==> config.mk <==
export PLATFORM = asap7
export DESIGN_NAME = dmem_store_ctrl
export DESIGN_NICKNAME = d
export VERILOG_FILES = /design/src/rtl/dmem_store_ctrl.sv
export SDC_FILE = /design/constraint.sdc
export NUM_CORES = 1
export LEC_CHECK = 0
export ABC_CLOCK_PERIOD_IN_PS = 180
export BUFFER_PORTS_ARGS = -buffer_cell BUFx2_ASAP7_75t_R
export CORE_MARGIN = 1.5
export CORE_UTILIZATION = 47
export CORNER = BC
export DETAILED_ROUTE_END_ITERATION = 7
export HOLD_SLACK_MARGIN = 6.0
export MAX_ROUTING_LAYER = M5
export PLACE_DENSITY_LB_ADDON = 0.1
export SLEW_MARGIN = 25
export SYNTH_ARGS = -nofsm -noshare
export SYNTH_HDL_FRONTEND = slang
export SYNTH_SLANG_ARGS = --single-unit
==> constraint.sdc <==
# times in ps, capacitances in fF
create_clock -name clk -period 180 [get_ports clk]
set_clock_uncertainty 15 [all_clocks]
set_input_delay 18 -clock clk [delete_from_list [all_inputs] [get_ports clk]]
set_output_delay 18 -clock clk [all_outputs]
set_load 1 [all_outputs]
==> src/rtl/dmem_store_ctrl.sv <==
// Store-side data-memory controller: captures a store, checks alignment,
// lane-aligns data and drives memory with byte enables for a fixed wait period.
module dmem_store_ctrl #(
   parameter int DATA_WIDTH  = 32,
   parameter int ADDR_WIDTH  = 32,
   parameter int WAIT_STATES = 2
) (
   input  logic                  clk,
   input  logic                  rst_n,
   input  logic                  MemWrite,
   input  logic [1:0]            StoreSize,
   input  logic [ADDR_WIDTH-1:0] Addr,
   input  logic [DATA_WIDTH-1:0] DataRegB,
   output logic                  busy,
   output logic                  done,
   output logic                  misaligned,
   output logic                  DMemWE,
   output logic [ADDR_WIDTH-1:0] DMemAddr,
   output logic [DATA_WIDTH-1:0] DMemWData,
   output logic [3:0]            DMemByteEn
);

   typedef enum logic [1:0] {
      IDLE  = 2'd0,
      WRITE = 2'd1,
      DONE  = 2'd2,
      FAULT = 2'd3
   } state_t;

   localparam logic [1:0] SIZE_BYTE = 2'b00;
   localparam logic [1:0] SIZE_HALF = 2'b01;
   localparam logic [1:0] SIZE_WORD = 2'b10;
   localparam logic [3:0] WAIT_LOAD = 4'(WAIT_STATES);

   state_t                state, state_nx;
   logic [3:0]            cnt, cnt_nx;
   logic                  fault;
   logic                  accept;
   logic [DATA_WIDTH-1:0] lane_data;
   logic [3:0]            lane_ben;

   // Size/alignment fault, evaluated on the live request inputs at capture.
   always_comb begin
      fault = 1'b0;
      case (StoreSize)
         SIZE_BYTE: fault = 1'b0;
         SIZE_HALF: fault = Addr[0];
         SIZE_WORD: fault = |Addr[1:0];
         default:   fault = 1'b1;
      endcase
   end

   // Little-endian lane placement; the illegal size is never written.
   always_comb begin
      lane_data = DataRegB;
      lane_ben  = 4'b1111;
      case (StoreSize)
         SIZE_BYTE: begin
            lane_data = {4{DataRegB[7:0]}};
            lane_ben  = 4'b0001 << Addr[1:0];
         end
         SIZE_HALF: begin
            lane_data = {2{DataRegB[15:0]}};
            lane_ben  = Addr[1] ? 4'b1100 : 4'b0011;
         end
         default: begin
            lane_data = DataRegB;
            lane_ben  = 4'b1111;
         end
      endcase
   end

   assign accept = (state == IDLE) && MemWrite;

   // NOTE: every signal written here gets a default first, so no path leaves
   // it unassigned and no latch is inferred.
   always_comb begin
      state_nx = state;
      cnt_nx   = cnt;
      case (state)
         IDLE: begin
            if (MemWrite) begin
               if (fault) begin
                  state_nx = FAULT;
               end else begin
                  state_nx = WRITE;
                  cnt_nx   = WAIT_LOAD;
               end
            end
         end
         WRITE: begin
            if (cnt == 4'd0) state_nx = DONE;
            else             cnt_nx   = cnt - 4'd1;
         end
         DONE:    state_nx = IDLE;
         FAULT:   state_nx = IDLE;
         default: state_nx = IDLE;
      endcase
   end

   // NOTE: sequential state uses non-blocking assignments so every flop
   // samples pre-edge values regardless of statement order.
   always_ff @(posedge clk or negedge rst_n) begin
      if (!rst_n) begin
         state <= IDLE;
         cnt   <= 4'd0;
      end else begin
         state <= state_nx;
         cnt   <= cnt_nx;
      end
   end

   // Outputs are flops loaded from the next state, so they align with it.
   always_ff @(posedge clk or negedge rst_n) begin
      if (!rst_n) begin
         busy       <= 1'b0;
         done       <= 1'b0;
         misaligned <= 1'b0;
         DMemWE     <= 1'b0;
      end else begin
         busy       <= (state_nx != IDLE);
         done       <= (state_nx == DONE);
         misaligned <= (state_nx == FAULT);
         DMemWE     <= (state_nx == WRITE);
      end
   end

   // Captured copies; they hold while idle so inputs may change after capture.
   always_ff @(posedge clk or negedge rst_n) begin
      if (!rst_n) begin
         DMemAddr   <= '0;
         DMemWData  <= '0;
         DMemByteEn <= 4'b0000;
      end else if (accept) begin
         if (fault) begin
            DMemByteEn <= 4'b0000;
         end else begin
            DMemAddr   <= {Addr[ADDR_WIDTH-1:2], 2'b00};
            DMemWData  <= lane_data;
            DMemByteEn <= lane_ben;
         end
      end
   end

endmodule
==> reports/metrics.csv, run 1 <==
metric;value;unit
mapped cell area;56.10;um^2
Die Y;13.93;um
ranking of synthesized cells by area;DFFASRHQNx1, AO21x1, INVx1;
Mapped Cells;400;
Adder-Cell Fraction of Synth Area;0;%
switching power summed over all nets;1.027;mW
Cell Count, Final, Fillers Out;908;
gpl congestion;0.5776;
WP data required;208;ps
Rel. slew slack;73.02;%
Register-to-Register Path Depth;6;
Comb pwr share;46.9;%
Clock Tree Buf Depth;2;
endpoints failing setup;61;
I/O Buffers;138;
Vias/cell;5.872;
sequential share of the synthesized area;51.35;%
share of cells above drive strength 1;57.13;%
Core Box Area;117.8;um^2
Post-DP HPWL;1027;um
Synth top area share;51.35;%
Worst Tran Pin Value;86.34;ps
final wirelength;1628;um
FF-to-FF Start;state[0]$_DFF_PN0_;
Buf+Inv Stages, Crit Path;2;
critical-path cell with the highest stage delay;DFFASRHQNx1;
max_cap viols;0;
CP arrival;219;ps
Yosys warnings;1;
Filler cells;561;
Setup crit start kind;flip-flop;
Max VDD drop;18810;uV
Max Slew Vio Count;0;
largest net degree at the start of global routing;42;
WP depth;6;
via count;5332;
Crit Path Category;flip-flop to flip-flop;
minimum clock period;190.9;ps
placed instance count;694;
Chip Width;13.93;um
Worst path most repeated cell;BUFx6f;
reg2reg end;DMemAddr[9]$_DFFE_PN0P_;
GRT Util Overall;12.69;%
Routed Antenna Nets;0;
Clk pwr share;13.7;%
die area;193.9;um^2
Compound-Gate Fraction of Synth Area;19.41;%
routed wire length per instance;1.793;um
Final Hold Fails;0;
Synth Register Bits;76;
CTS Buf Count;9;
CTS tree;built;
depth of the CTS H-tree;3;
largest area contributor in the netlist;DFFASRHQNx1;
clk sinks;76;
power per cell area;34220;nW/um^2
Nets;892;
Area Overhead vs Synth;59.30;%
Starting Density;47.62;%
Clock Latency Late Sink;47;ps
CTS root buf;BUFx4;
post-synthesis average cell area;0.1403;um^2
Synth async-reset ratio;100.0;%
largest family of logic cells by synthesized area;compound AO/OA/AOI/OAI gates;
n_diodes;0;
post-synthesis cell type count;29;
Sw Ratio;33.57;%
hold slack;7.233;ps
first-pass GRT wire length;2444;um
Placement Rows;40;
status;complete, but fails checks;
crit path cell chain;NAND3x2 > BUFx6f > NOR3x2 > BUFx6f > AND2x2 > AO21x1;
Clk pin slew, worst setup/hold paths;18;ps
Reg power frac;39.4;%
multi-input logic area;21.55;um^2
Setup crit end kind;flip-flop;
FF-to-FF setup slack;-11;ps
fmax;5.238;GHz
initial drt markers;91;
CP max FO;13;
Worst Setup EP;DMemAddr[9]$_DFFE_PN0P_;
total grt overflow;0;
Ports;141;
simple-gate share of the synthesized area;17.26;%
xor and xnor area share after synthesis;0.5717;%
RSZ-0062 raised after global routing;true;
Leak Pwr;47.88;nW
Worst path max stage delay;53;ps
failing checks;setup timing;
final setup margin;-10.91;ps
Crit. Startpoint;state[0]$_DFF_PN0_;
main flop type after synthesis;DFFASRHQNx1;
vias in the first global route;5067;
CP top delay family;simple AND/OR/NAND/NOR gates;
1st-pass router iterations;4;
worst min path class;primary input to flip-flop;
Internal Power;2.032;mW
part of the cycle the worst path needs;106.1;%
Remaining DRCs;0;
Seq. cell area;28.81;um^2
[kinds of logic (layout without fill, tap and decap cells)]
group                     after synthesis  count (layout)
AOI/OAI and AO/OA                     107             107
xor gates and xnor gates                2               2
buffers and inverters                 110             460
DFF                                    76              76
other                                   2              78
and+or+nand+nor                       103             105
[layer usage]
layer  global-route usage [%]  wire length [um]
M7                          -                 0
M6                          -                 0
M5                      4.008                79
M4                      2.398               156
M3                      19.97               823
M2                      21.22               567
[how the worst min path moves through the flow]
stage | start | endpoint | slack (ps) | cells past startpoint
2_1_floorplan | rst_n | DMemAddr[10]$_DFFE_PN0P_ | -14 | 0
3_3_place_gp | rst_n | DMemAddr[21]$_DFFE_PN0P_ | 16 | 1
3_5_place_dp | rst_n | DMemAddr[21]$_DFFE_PN0P_ | 16 | 1
4_1_cts | DataRegB[13] | DMemWData[13]$_DFFE_PN0P_ | -4 | 4
5_1_grt | DataRegB[3] | DMemWData[3]$_DFFE_PN0P_ | 6 | 5
6_report | DataRegB[12] | DMemWData[12]$_DFFE_PN0P_ | 7 | 5
[worst min-delay path: stages]
cell,delay [ps]
BUFx2,10
BUFx2,13
OR2x2,16
AO21x1,13
OA21x2,11
[power groups by stage]
| stage | clock [mW] | sequential (mW) | combinational, mW |
|---|---|---|---|
| after floorplan | 0 | 1.21 | 0.793 |
| after global placement | 0 | 1.22 | 1.25 |
| after detailed placement | 0 | 1.22 | 1.26 |
| after CTS | 0.420 | 1.20 | 1.40 |
| after global routing | 0.440 | 1.22 | 1.51 |
| final | 0.419 | 1.21 | 1.43 |
[per-stage QoR]
step | area (um^2) | setup TNS [ps] | worst slack [ps] | utilization, % | total power [mW]
floorplan | 59.43 | -193.4 | -11.10 | - | 2.003
global placement | 71.94 | -200.6 | -7.321 | 61.06 | 2.468
detailed placement | 71.94 | -347.7 | -10.52 | 61.06 | 2.483
CTS | 86.26 | -290.6 | -6.962 | 73.22 | 3.027
global route | 89.38 | -718.3 | -15.32 | 75.87 | 3.168
finish | 89.38 | -455.5 | -10.91 | 75.87 | 3.059
[Yosys cell counts, types with 2 or more instances]
library cell / count
AO21x1: 46
BUFx6f: 2
BUFx3: 6
OA211x2: 18
NOR2x1: 2
OR2x2: 12
INVx1: 84
AND3x1: 2
BUFx12f: 2
BUFx4f: 3
AND2x2: 39
OA21x2: 21
AOI21x1: 17
NOR3x1: 2
BUFx2: 13
OR4x1: 6
AND4x1: 2
OR3x1: 10
DFFASRHQNx1: 76
OAI21x1: 3
NAND2x1: 26
[layout by cell type, fill, tap and decap left out, types with 3 or more instances in the layout]
cell and instances:
AND2x2 38, AO21x1 46, OR3x1 9, OR4x1 6, NOR3x2 3, AOI21x1 17
OA21x2 21, BUFx6f 15, NAND2x1 26, OAI21x1 3, OA211x2 18, INVx1 84
BUFx3 22, BUFx2 322, DFFASRHQNx1 76, BUFx4 9, TIEHIx1 76, OR2x2 12
[final cells by class]
cell class	count	area share [%]
multi-input combinational	214	24.11
clock buffer	13	1.582
sequential	76	32.23
inverter	84	4.111
timing repair buffer	360	31.26
tie	78	3.817
clock inverter	3	0.2773
tap	80	2.610
[flip-flops by register name, indices dropped and copies added (netlist names)]
signal,flops
DMemAddr,30
DMemByteEn,4
DMemWData,32
DMemWE,1
busy,1
cnt,4
done,1
misaligned,1
state,2
[repair_timing]
action	CTS	global route
cloned	6	1
setup buffers	7	2
pin swaps	10	7
gates resized for setup	16	3
hold buffers	145	37
setup endpoints to repair	58	65
hold endpoints to repair	145	38
Note: power is estimated with default switching activity, not from simulation.
==> inputs of run 2 (changes only) <==
--- a/config.mk
+++ b/config.mk
@@ -10,6 +10,7 @@
 export CORE_MARGIN = 1.5
 export CORE_UTILIZATION = 47
 export CORNER = BC
+export CTS_BUF_LIST = BUFx8_ASAP7_75t_R BUFx16f_ASAP7_75t_R
 export DETAILED_ROUTE_END_ITERATION = 7
 export HOLD_SLACK_MARGIN = 6.0
 export MAX_ROUTING_LAYER = M5
==> reports/metrics.csv, run 2 (synthesis gave the netlist of run 1 again) <==
metric;value;unit
multi-input logic area;23.36;um^2
Nets;841;
CTS tree;built;
WP data required;192;ps
most frequent cells in the layout;BUFx2, INVx1, DFFASRHQNx1, TIEHIx1, AO21x1;
CTS root buf;BUFx8;
Clock Latency Late Sink;40;ps
RSZ-0062 raised after global routing;true;
Crit. Startpoint;state[0]$_DFF_PN0_;
part of the cycle the worst path needs;103.7;%
max reg flops;32;
minimum clock period;186.7;ps
max_cap viols;0;
Starting Density;47.62;%
Seq. cell area;28.81;um^2
Leak Pwr;47.82;nW
Buf+Inv Stages, Crit Path;3;
Placement Rows;40;
Register-to-Register Path Depth;7;
GRT Util Overall;12.38;%
FF-to-FF setup slack;-7;ps
final setup margin;-6.746;ps
share of cells above drive strength 1;54.18;%
gpl congestion;0.5776;
crit path cell chain;NAND3x2 > BUFx3 > OR3x2 > BUFx6f > BUFx6f > AO21x1 > OA21x2;
hold path startpoint;DataRegB[2];
n_diodes;0;
Setup crit end kind;flip-flop;
vias in the first global route;4938;
I/O Buffers;138;
FF-to-FF Start;state[0]$_DFF_PN0_;
Remaining DRCs;0;
Rel. slew slack;77.73;%
Max VDD drop;19510;uV
Reg power frac;38.2;%
initial drt markers;80;
Clock Tree Buf Depth;2;
endpoints failing setup;58;
largest net degree at the start of global routing;42;
total grt overflow;0;
Chip Width;13.93;um
Sw Ratio;32.75;%
1st-pass router iterations;4;
fmax;5.355;GHz
depth of the CTS H-tree;3;
critical-path cell with the highest stage delay;DFFASRHQNx1;
commonest non-fill, non-tap cell in the layout;BUFx2;
Ports;141;
WHS Path Cells;5;
CP max FO;7;
Setup crit start kind;flip-flop;
worst min path class;primary input to flip-flop;
reg2reg end;DMemWData[15]$_DFFE_PN0P_;
top flop regs;DMemWData: 32 flops, DMemAddr: 30 flops;
Crit Path Category;flip-flop to flip-flop;
CTS Buf Count;9;
worst hold endpoint;DMemWData[18]$_DFFE_PN0P_;
status;complete, but fails checks;
Post-DP HPWL;1027;um
first-pass GRT wire length;2381;um
Routed Antenna Nets;0;
Clk pin slew, worst setup/hold paths;12;ps
Max Slew Vio Count;0;
Final Hold Fails;0;
failing checks;setup timing;
Die Y;13.93;um
via count;5064;
power consumption;3.160;mW
Worst Tran Pin Value;71.25;ps
die area;193.9;um^2
Worst path max stage delay;51;ps
Clk pwr share;16.5;%
largest register by flop count;DMemWData;
Worst path most repeated cell;BUFx6f;
Filler cells;578;
power per cell area;35900;nW/um^2
CP arrival;199;ps
Area Overhead vs Synth;56.86;%
Vias/cell;5.909;
TNS Setup;-244.1;ps
CP top delay family;flip-flops;
Internal Power;2.125;mW
final wirelength;1544;um
Core Box Area;117.8;um^2
Comb pwr share;45.3;%
clk sinks;76;
routed wire length per instance;1.802;um
switching power summed over all nets;1.035;mW
## run 2: cell types whose count changed in the layout (fill, tap and decap cells not counted), sizes merged
cell	previous run	this run
NOR3	5	7
BUF	373	318
INV	87	89
## run 2: how the worst max path moves through the flow
stage	to	depth (start not counted)
2_1_floorplan	DMemWData[26]$_DFFE_PN0P_	5
3_3_place_gp	DMemAddr[6]$_DFFE_PN0P_	5
3_5_place_dp	DMemAddr[4]$_DFFE_PN0P_	5
4_1_cts	DMemWData[14]$_DFFE_PN0P_	7
5_1_grt	DMemAddr[15]$_DFFE_PN0P_	6
6_report	DMemWData[15]$_DFFE_PN0P_	7
## run 2: metrics by stage
stage / area, um^2 / setup WS [ps] / hold WS, ps / instances / utilization (%)
CTS: 85.67 / -6.094 / 6.145 / 851 / 72.72
finish: 88.00 / -6.746 / 6.983 / 857 / 74.70
global placement: 71.94 / -7.321 / 16.22 / 694 / 61.06
detailed placement: 71.94 / -10.52 / 16.36 / 694 / 61.06
floorplan: 59.43 / -11.10 / -13.90 / 476 / -
global route: 88.00 / -10.97 / 6.509 / 857 / 74.70
## run 2: final cells by class
cell class,count,area share [%]
repair buffers,307,27.44
well taps,80,2.651
clock inverters,5,0.3810
inverters,84,4.192
multi-input cells,216,26.54
tie cells,78,3.877
clock buffers,11,2.187
flip-flops and latches,76,32.74
## run 2: power by group through the flow
stage / logic [mW] / registers (mW) / clock network [mW]
4_1_cts: 1.39 / 1.21 / 0.526
2_1_floorplan: 0.793 / 1.21 / 0
6_report: 1.43 / 1.21 / 0.521
3_5_place_dp: 1.26 / 1.22 / 0
5_1_grt: 1.51 / 1.22 / 0.544
3_3_place_gp: 1.25 / 1.22 / 0
## run 2: what timing repair did
action | in CTS | in global routing
setup endpoints to repair | 58 | 64
hold endpoints to repair | 87 | 0
cloned | 6 | 5
hold buffers | 128 | 0
gates resized for setup | 17 | 29
setup buffers | 7 | 2
pin swaps | 10 | 3
## run 2: layer usage
layer  track usage (%)  routed length, um
M3               19.41                751
M4               2.398                142
M7                   -                  0
M2               20.61                570
M6                   -                  0
M5               4.028                 80
## run 2: worst reg2reg max path, stage delays in order (launching register included)
cell and delay (ps):
DFFASRHQNx1 51, NAND3x2 19, BUFx3 16, OR3x2 15
BUFx6f 14, BUFx6f 14, AO21x1 14, OA21x2 16
==> inputs of run 3 (changes only) <==
--- a/config.mk
+++ b/config.mk
@@ -7,6 +7,7 @@
 export LEC_CHECK = 0
 export ABC_CLOCK_PERIOD_IN_PS = 180
 export BUFFER_PORTS_ARGS = -buffer_cell BUFx2_ASAP7_75t_R
+export CAP_MARGIN = 0
 export CORE_MARGIN = 1.5
 export CORE_UTILIZATION = 47
 export CORNER = BC
@@ -15,6 +16,7 @@
 export HOLD_SLACK_MARGIN = 6.0
 export MAX_ROUTING_LAYER = M5
 export PLACE_DENSITY_LB_ADDON = 0.1
+export SKIP_LAST_GASP = 1
 export SLEW_MARGIN = 25
 export SYNTH_ARGS = -nofsm -noshare
 export SYNTH_HDL_FRONTEND = slang
==> reports/metrics.csv, run 3 (synthesis gave the netlist of run 1 again) <==
metric;value;unit
failing checks;setup timing;
Clock Tree Buf Depth;2;
top flop regs;DMemWData: 32 flops, DMemAddr: 30 flops;
fmax;5.337;GHz
Post-DP HPWL;1027;um
Starting Density;47.62;%
CTS tree;built;
Seq. cell area;28.81;um^2
total grt overflow;0;
Register-to-Register Path Depth;7;
Die Y;13.93;um
Clk pin slew, worst setup/hold paths;12;ps
FF-to-FF setup slack;-7;ps
DR top layer;M5;
most frequent cells in the layout;BUFx2, INVx1, DFFASRHQNx1, TIEHIx1, AO21x1;
Remaining DRCs;0;
first-pass GRT wire length;2375;um
WP data required;192;ps
power per cell area;35980;nW/um^2
Routed Antenna Nets;0;
Setup crit start kind;flip-flop;
depth of the CTS H-tree;3;
M2 Routed Length;572;um
Chip Width;13.93;um
n_diodes;0;
Filler cells;577;
Core Box Area;117.8;um^2
worst min path class;primary input to flip-flop;
largest net degree at the start of global routing;42;
M3 WL post-DR;747;um
placed inst area;71.94;um^2
Worst path max stage delay;51;ps
reg2reg end;DMemWData[15]$_DFFE_PN0P_;
gpl congestion;0.5776;
I/O Buffers;138;
Ports;141;
max_cap viols;0;
design area;87.76;um^2
max reg flops;32;
Crit Path Category;flip-flop to flip-flop;
CTS root buf;BUFx8;
share of cells above drive strength 1;54.12;%
Max VDD drop;19550;uV
Nets;840;
Setup crit end kind;flip-flop;
CTS Buf Count;9;
minimum clock period;187.4;ps
multi-input logic area;23.18;um^2
Buf+Inv Stages, Crit Path;3;
Place WS;-10.52;ps
Area Overhead vs Synth;56.42;%
routed wire length per instance;1.799;um
Max Slew Vio Count;0;
GRT Util Overall;12.34;%
via count;5055;
RSZ-0062 raised after global routing;true;
Worst path most repeated cell;BUFx6f;
CP top delay family;flip-flops;
Leak Pwr;47.54;nW
part of the cycle the worst path needs;104.1;%
critical-path cell with the highest stage delay;DFFASRHQNx1;
Clock Latency Late Sink;40;ps
power consumption;3.157;mW
Vias/cell;5.905;
clk sinks;76;
CP arrival;199;ps
crit path cell chain;NAND3x2 > BUFx3 > OR3x2 > BUFx6f > BUFx6f > AO21x1 > OA21x2;
Worst Tran Pin Value;69.73;ps
CP max FO;7;
Rel. slew slack;78.21;%
initial drt markers;71;
TNS Setup;-246.4;ps
largest register by flop count;DMemWData;
routed length on M4;138;um
Final Hold Fails;0;
FF-to-FF Start;state[0]$_DFF_PN0_;
Placement Rows;40;
1st-pass router iterations;4;
die area;193.9;um^2
final wirelength;1540;um
vias in the first global route;4929;
worst hold endpoint;DMemWData[21]$_DFFE_PN0P_;
endpoints failing setup;59;
final setup margin;-7.371;ps
hold path startpoint;DataRegB[5];
WHS Path Cells;5;
status;complete, but fails checks;
commonest non-fill, non-tap cell in the layout;BUFx2;
==> run 3: changes by cell type in the layout (fill, tap and decap cells not counted) <==
cell    previous run  this run
AND2x2            17        20
AND2x4            22        19
BUFx2            268       267
==> run 3: routing by layer <==
metal / up-vias / global-route usage, %
M1: 1918 / -
M2: 2687 / 20.56
M4: 87 / 2.398
M7: - / -
M5: 0 / 4.028
M6: 0 / -
M3: 363 / 19.35
==> run 3: tightest hold or removal path: stages <==
cell     delay, ps
BUFx2           11
BUFx2           14
INVx1            7
OA211x2         19
AOI21x1          6
==> run 3: power by group <==
| part | leakage (nW) | internal (mW) | switching, mW |
|---|---|---|---|
| registers | 8.84 | 1.06 | 0.146 |
| logic | 36.8 | 0.773 | 0.655 |
| clock network | 1.89 | 0.288 | 0.234 |
| total | 47.5 | 2.12 | 1.03 |
==> run 3: per-stage QoR <==
stage | hold slack [ps] | instances | utilization, %
after detailed placement | 16.36 | 694 | 61.06
after CTS | 6.145 | 850 | 72.56
after floorplan | -13.90 | 476 | -
after global placement | 16.22 | 694 | 61.06
after global routing | 6.509 | 856 | 74.49
final | 7.491 | 856 | 74.49
==> run 3: repair_timing <==
item                                    4_1_cts  5_1_grt
pin swaps                                    10        2
endpoints found under the setup margin       58       64
resized for setup                            15       28
endpoints found under the hold margin        87        0
gates cloned                                  6        5
setup buffers                                 7        2
hold buffers                                127        0
==> run 3: final cells by class <==
class | count | area share [%]
clock buffers | 11 | 2.193
well taps | 80 | 2.658
flip-flops and latches | 76 | 32.83
clock inverters | 5 | 0.3821
inverters | 84 | 4.203
multi-input cells | 216 | 26.42
tie cells | 78 | 3.888
repair buffers | 306 | 27.43
==> run 3: worst max path at each step <==
stage                       start                        end  depth (start not counted)
4_1_cts        state[0]$_DFF_PN0_  DMemWData[14]$_DFFE_PN0P_                          7
6_report       state[0]$_DFF_PN0_  DMemWData[15]$_DFFE_PN0P_                          7
3_5_place_dp   state[0]$_DFF_PN0_    DMemAddr[4]$_DFFE_PN0P_                          5
3_3_place_gp   state[0]$_DFF_PN0_    DMemAddr[6]$_DFFE_PN0P_                          5
5_1_grt        state[0]$_DFF_PN0_   DMemAddr[15]$_DFFE_PN0P_                          6
2_1_floorplan  state[1]$_DFF_PN0_  DMemWData[26]$_DFFE_PN0P_                          5
